$ cat config.mk
export PLATFORM = ihp-sg13g2
export DESIGN_NAME = alu_adder_hold
export DESIGN_NICKNAME = d
export VERILOG_FILES = /design/src/rtl/alu_adder_hold_pkg.sv /design/src/rtl/alu_adder_hold_adder8.sv /design/src/rtl/alu_adder_hold.sv
export SDC_FILE = /design/constraint.sdc
export NUM_CORES = 1
export LEC_CHECK = 0
export ABC_AREA = 1
export BUFFER_PORTS_ARGS = -buffer_cell sg13g2_buf_2
export CELL_PAD_IN_SITES_DETAIL_PLACEMENT = 1
export CELL_PAD_IN_SITES_GLOBAL_PLACEMENT = 1
export CORE_UTILIZATION = 41
export DETAILED_ROUTE_END_ITERATION = 12
export PLACE_DENSITY = 0.86
export SYNTH_ARGS = -nofsm -noshare
export SYNTH_HDL_FRONTEND = slang
export SYNTH_SLANG_ARGS = --single-unit
$ cat constraint.sdc
create_clock -name i_clk -period 3.7 [get_ports i_clk]
set_input_delay 0.185 -clock i_clk [delete_from_list [all_inputs] [get_ports i_clk]]
set_output_delay 0.185 -clock i_clk [all_outputs]
set_load 0.03 [all_outputs]
$ cat src/rtl/alu_adder_hold_pkg.sv
// Shared definitions for the 2A03-style ALU adder hold stage: op encoding,
// bus precharge value and the registered result payload.
package alu_adder_hold_pkg;

  localparam int unsigned DATA_W = 8;

  localparam logic [DATA_W-1:0] BUS_PRECHARGE = 8'hFF;

  typedef enum logic [2:0] {
    OP_NONE = 3'd0,
    OP_SUMS = 3'd1,
    OP_ANDS = 3'd2,
    OP_EORS = 3'd3,
    OP_ORS  = 3'd4,
    OP_SRS  = 3'd5
  } alu_op_e;

  typedef struct packed {
    logic [DATA_W-1:0] add;
    logic              acr;
    logic              avr;
    logic              hc;
  } alu_result_t;

  // Resolve simultaneous strobes: SUMS > ANDS > EORS > ORS > SRS.
  function automatic alu_op_e decode_op(input logic sums, input logic ands,
                                        input logic eors, input logic ors,
                                        input logic srs);
    alu_op_e op;
    if (sums)      op = OP_SUMS;
    else if (ands) op = OP_ANDS;
    else if (eors) op = OP_EORS;
    else if (ors)  op = OP_ORS;
    else if (srs)  op = OP_SRS;
    else           op = OP_NONE;
    return op;
  endfunction

endpackage

$ cat src/rtl/alu_adder_hold_adder8.sv
// Combinational 8-bit binary adder built from two nibbles so the
// half-carry falls out directly; no decimal correction.
module alu_adder8
  import alu_adder_hold_pkg::*;
(
  input  logic [DATA_W-1:0] a_i,
  input  logic [DATA_W-1:0] b_i,
  input  logic              cin_i,
  output logic [DATA_W-1:0] sum_c,
  output logic              carry_c,
  output logic              half_carry_c,
  output logic              overflow_c
);

  logic [4:0] lo_nib;
  logic [4:0] hi_nib;

  always_comb begin
    lo_nib       = 5'({1'b0, a_i[3:0]}) + 5'({1'b0, b_i[3:0]}) + 5'({4'b0, cin_i});
    hi_nib       = 5'({1'b0, a_i[7:4]}) + 5'({1'b0, b_i[7:4]}) + 5'({4'b0, lo_nib[4]});
    sum_c        = {hi_nib[3:0], lo_nib[3:0]};
    carry_c      = hi_nib[4];
    half_carry_c = lo_nib[4];
    // Signed overflow: operands share a sign that the result does not.
    overflow_c   = ~(a_i[7] ^ b_i[7]) & (a_i[7] ^ sum_c[7]);
  end

endmodule

$ cat src/rtl/alu_adder_hold.sv
// ALU front end: A/B input muxes, op decode and the adder hold register
// with carry, overflow and half-carry flags; one-cycle latency.
module alu_adder_hold
  import alu_adder_hold_pkg::*;
(
  input  logic              i_clk,
  input  logic              i_reset,
  input  logic [DATA_W-1:0] i_db,
  input  logic [DATA_W-1:0] i_sb,
  input  logic [DATA_W-1:0] i_adl,
  input  logic              i_0_add,
  input  logic              i_sb_add,
  input  logic              i_db_add,
  input  logic              i_db_n_add,
  input  logic              i_adl_add,
  input  logic              i_sums,
  input  logic              i_ands,
  input  logic              i_eors,
  input  logic              i_ors,
  input  logic              i_srs,
  input  logic              i_addc,
  output logic [DATA_W-1:0] o_add,
  output logic              o_acr,
  output logic              o_avr,
  output logic              o_hc
);

  logic [DATA_W-1:0] ai_c;
  logic [DATA_W-1:0] bi_c;
  alu_op_e           op_c;
  logic [DATA_W-1:0] sum_c;
  logic              carry_c;
  logic              half_carry_c;
  logic              overflow_c;
  alu_result_t       result_d;
  alu_result_t       result_q;

  // Undriven input busses float to the precharged 0xFF.
  always_comb begin
    if (i_0_add)       ai_c = '0;
    else if (i_sb_add) ai_c = i_sb;
    else               ai_c = BUS_PRECHARGE;

    if (i_db_add)        bi_c = i_db;
    else if (i_db_n_add) bi_c = ~i_db;
    else if (i_adl_add)  bi_c = i_adl;
    else                 bi_c = BUS_PRECHARGE;
  end

  assign op_c = decode_op(i_sums, i_ands, i_eors, i_ors, i_srs);

  alu_adder8 u_adder (
    .a_i          (ai_c),
    .b_i          (bi_c),
    .cin_i        (i_addc),
    .sum_c        (sum_c),
    .carry_c      (carry_c),
    .half_carry_c (half_carry_c),
    .overflow_c   (overflow_c)
  );

  always_comb begin
    result_d = result_q;
    case (op_c)
      OP_SUMS: result_d = '{add: sum_c, acr: carry_c, avr: overflow_c, hc: half_carry_c};
      OP_ANDS: result_d = '{add: ai_c & bi_c, acr: 1'b0, avr: 1'b0, hc: 1'b0};
      OP_EORS: result_d = '{add: ai_c ^ bi_c, acr: 1'b0, avr: 1'b0, hc: 1'b0};
      OP_ORS:  result_d = '{add: ai_c | bi_c, acr: 1'b0, avr: 1'b0, hc: 1'b0};
      OP_SRS:  result_d = '{add: {i_addc, ai_c[7:1]}, acr: ai_c[0], avr: 1'b0, hc: 1'b0};
      default: result_d = result_q;
    endcase
  end

  always_ff @(posedge i_clk) begin
    if (i_reset) result_q <= '0;
    else         result_q <= result_d;
  end

  assign o_add = result_q.add;
  assign o_acr = result_q.acr;
  assign o_avr = result_q.avr;
  assign o_hc  = result_q.hc;

endmodule
==> flow_metrics.tcl <==
set metrics [dict create \
    status "completed" \
    post-cts-setup-buffer-count 0 \
    coreArea_mm2 0.00534 \
    tns_ns 0 \
    worst_slack_ns 1.77 \
    leakagePower_nw 137 \
    placementRows 19 \
    clk_path_buf_depth 2 \
    drive_above_1_share 0.263 \
    netlist_instances 210 \
    yosysWarningCount 1 \
    portBuffers 47 \
    synth-simple-area-share 0.333 \
    dpl.hpwl_um 5410 \
    grt_setup_unrepaired "no" \
    startpoint_type "primary input" \
    grt_pass1_wl_um 10400 \
    synth_xor_xnor_area_share 0 \
    chipWidth_um 110 \
    synth_top_area_frac 0.234 \
    grt_max_degree 9 \
    drv_fanout 0 \
    cp-end-kind "flop" \
    p_int_uw 250 \
    crit_fanout 7 \
    clock_sinks 11 \
    synthMuxAreaShare 0 \
    setup_viol 0 \
    synth.cell_area_mm2 0.00230 \
    drtIter0Drc 81 \
    peakVddDrop_v 0.00294 \
    antenna_left 0 \
    max_freq_mhz 518 \
    grt_util_metal2 0.203 \
    drc 0 \
    cap_violations 0 \
    cts_buffers 3 \
    viasPerCell 5.66 \
    drv_slew 0 \
    place_ws_ns 1.65 \
    whs_ns 0.150 \
    finClkSkew_ns 0 \
    p_comb_frac 0.347 \
    fp.dieH_um 110 \
    critPathKind "in2reg" \
    ys_seq_elements 11 \
    cts_tree "done" \
    use_metal4 0 \
    synth_cell_types 25 \
    synth_ff_type "dfrbpq_1" \
    diodes 0 \
    grt_use_metal3 0.109 \
    wire_per_inst_um 23.2 \
    initial_core_util 0.431 \
    syn2layout_area_growth_pct 22.9 \
    relSlewSlack 0.801 \
    yosysMostFrequentCell "o21ai_1" \
    grt.total_usage 0.0748 \
    ys_top_cells_by_count "38 x o21ai_1, 30 x a21oi_1, 30 x inv_1" \
    synthTopCellsByArea "dfrbpq_1 23%, o21ai_1 15%, a21oi_1 12%" \
    yosysSeqAreaShare 0.234 \
    drtPass1Iterations 4 \
    tap-cell-count 0 \
    synth_comb_area_leader "simple AND/OR/NAND/NOR gates" \
    pwr-share-seq 0.498 \
    grt_pass1_vias 1680 \
    tightest_slew_ns 0.500 \
    synth-compound-area-share 0.315 \
    antenna_found_initial 0 \
    min_period_over_period 0.522 \
    syn_area_per_cell_um2 11.0 \
    boundaryPins 48 \
    insertion_delay_ns 0.17 \
    p_per_area_mw_per_mm2 127 \
    overflow 0 \
    cp.arrival_ns 1.99 \
    fin_crit_ns 1.93 \
    cts_resized 0 \
    holdCritPathClass "in2reg" \
    power_switching_share 0.301 \
    fin_nets 312 \
    wl_um 6370 \
    synth_top_cell_by_area "dfrbpq_1" \
    clockPowerShare 0.155 \
    vias 1550 \
    path_clk_slew_ns 0.04 \
    required_ns 3.76 \
    finalHoldViolCount 0 \
    r2r_slack_ns 3.22 \
    root_buffer "buf_4" \
    cts_hold_buf 0 \
    busiest_layer "Metal2" \
    htree_num_levels 1 \
    place_congestion 0.489 \
    p_sw_uw 108 \
    dieArea_mm2 0.0121 \
]
[area by class of cell]
cell class / count / area [µm²]
fillers: 455 / 2510
multi-input cells: 162 / 1490
clock buffers: 3 / 43.5
clock inverters: 1 / 5.44
flip-flops and latches: 11 / 539
inverters: 33 / 200
tie cells: 11 / 79.8
repair buffers: 53 / 470
[sequential cells by signal, indices dropped and copies added (netlist names)]
register	flops
o_add	8
o_avr	1
o_hc	1
o_acr	1
[per-stage QoR]
stage | area [µm²] | cells | total power [mW] | utilization
after floorplan | 2380 | 220 | 0.262 | -
after global placement | 2780 | 270 | 0.299 | 0.521
after detailed placement | 2780 | 270 | 0.303 | 0.521
after CTS | 2830 | 274 | 0.360 | 0.530
after global routing | 2830 | 274 | 0.380 | 0.530
final | 2830 | 274 | 0.358 | 0.530
[routing by layer]
metal,wire [µm],share of wire,up-vias
Metal2,3780,0.59,687
Metal4,63,0.0099,2
Metal5,6,0.00094,-
Metal3,2520,0.40,22
Metal1,-,-,839
[cell families (layout without fill, tap and decap cells)]
| family | after synthesis | in the layout |
|---|---|---|
| compound gates | 76 | 76 |
| buf+inv | 36 | 90 |
| flops | 11 | 11 |
| other cells | 1 | 11 |
| simple gates | 86 | 86 |
[power groups by stage]
stage / registers [mW] / logic [mW] / clock network, mW
floorplan: 0.190 / 0.0715 / 0
global placement: 0.180 / 0.119 / 0
detailed placement: 0.180 / 0.123 / 0
CTS: 0.178 / 0.124 / 0.0578
global route: 0.179 / 0.139 / 0.0616
finish: 0.178 / 0.124 / 0.0557
[critical path, cell delays in order]
cell      delay (ns)
buf_2           0.07
buf_1           0.16
inv_8           0.04
nand2_2         0.10
o21ai_1         0.14
nand2_1         0.09
nand2b_2        0.06
nand2_2         0.07
o21ai_1         0.19
nand2_2         0.09
nand2_2         0.04
nand2_2         0.06
nand2_2         0.05
nand2_2         0.07
nand2_2         0.04
nand2_2         0.07
nand2_2         0.04
nand2_2         0.08
nand2_1         0.06
nand2_1         0.07
nand2_1         0.06
nor2_2          0.04
nor2b_2         0.05
nor2b_2         0.03
[path summary, 6_finish.rpt]
kind | endpoint | startpoint | depth (start not counted)
max | o_avr$_SDFFE_PP0P_ | i_db_n_add | 24
min | o_add[3]$_SDFFE_PP0P_ | i_reset | 2
max reg2reg | o_avr$_SDFFE_PP0P_ | o_avr$_SDFFE_PP0P_ | 3
min reg2reg | o_add[2]$_SDFFE_PP0P_ | o_add[2]$_SDFFE_PP0P_ | 2
[layout by cell type (no fill, tap or decap)]
cell | Yosys | routed
inv_1 | 30 | 31
nor2_2 | 1 | 1
inv_2 | 1 | 1
tiehi | 1 | 11
nor3_1 | 2 | 2
nor2b_2 | 2 | 2
nand3_1 | 17 | 17
nand2_1 | 24 | 24
nand2_2 | 15 | 15
a221oi_1 | 5 | 5
nand2b_2 | 1 | 1
nand2b_1 | 6 | 6
buf_2 | 2 | 47
a21oi_1 | 30 | 30
nor2_1 | 9 | 9
nor2b_1 | 4 | 4
inv_8 | 1 | 1
buf_1 | 0 | 6
and2_1 | 2 | 2
nor4_1 | 3 | 3
a21o_1 | 2 | 2
o21ai_1 | 38 | 38
a22oi_1 | 1 | 1
dfrbpq_1 | 11 | 11
buf_4 | 0 | 3
inv_4 | 1 | 1
Power figures use the tool's default switching activity.
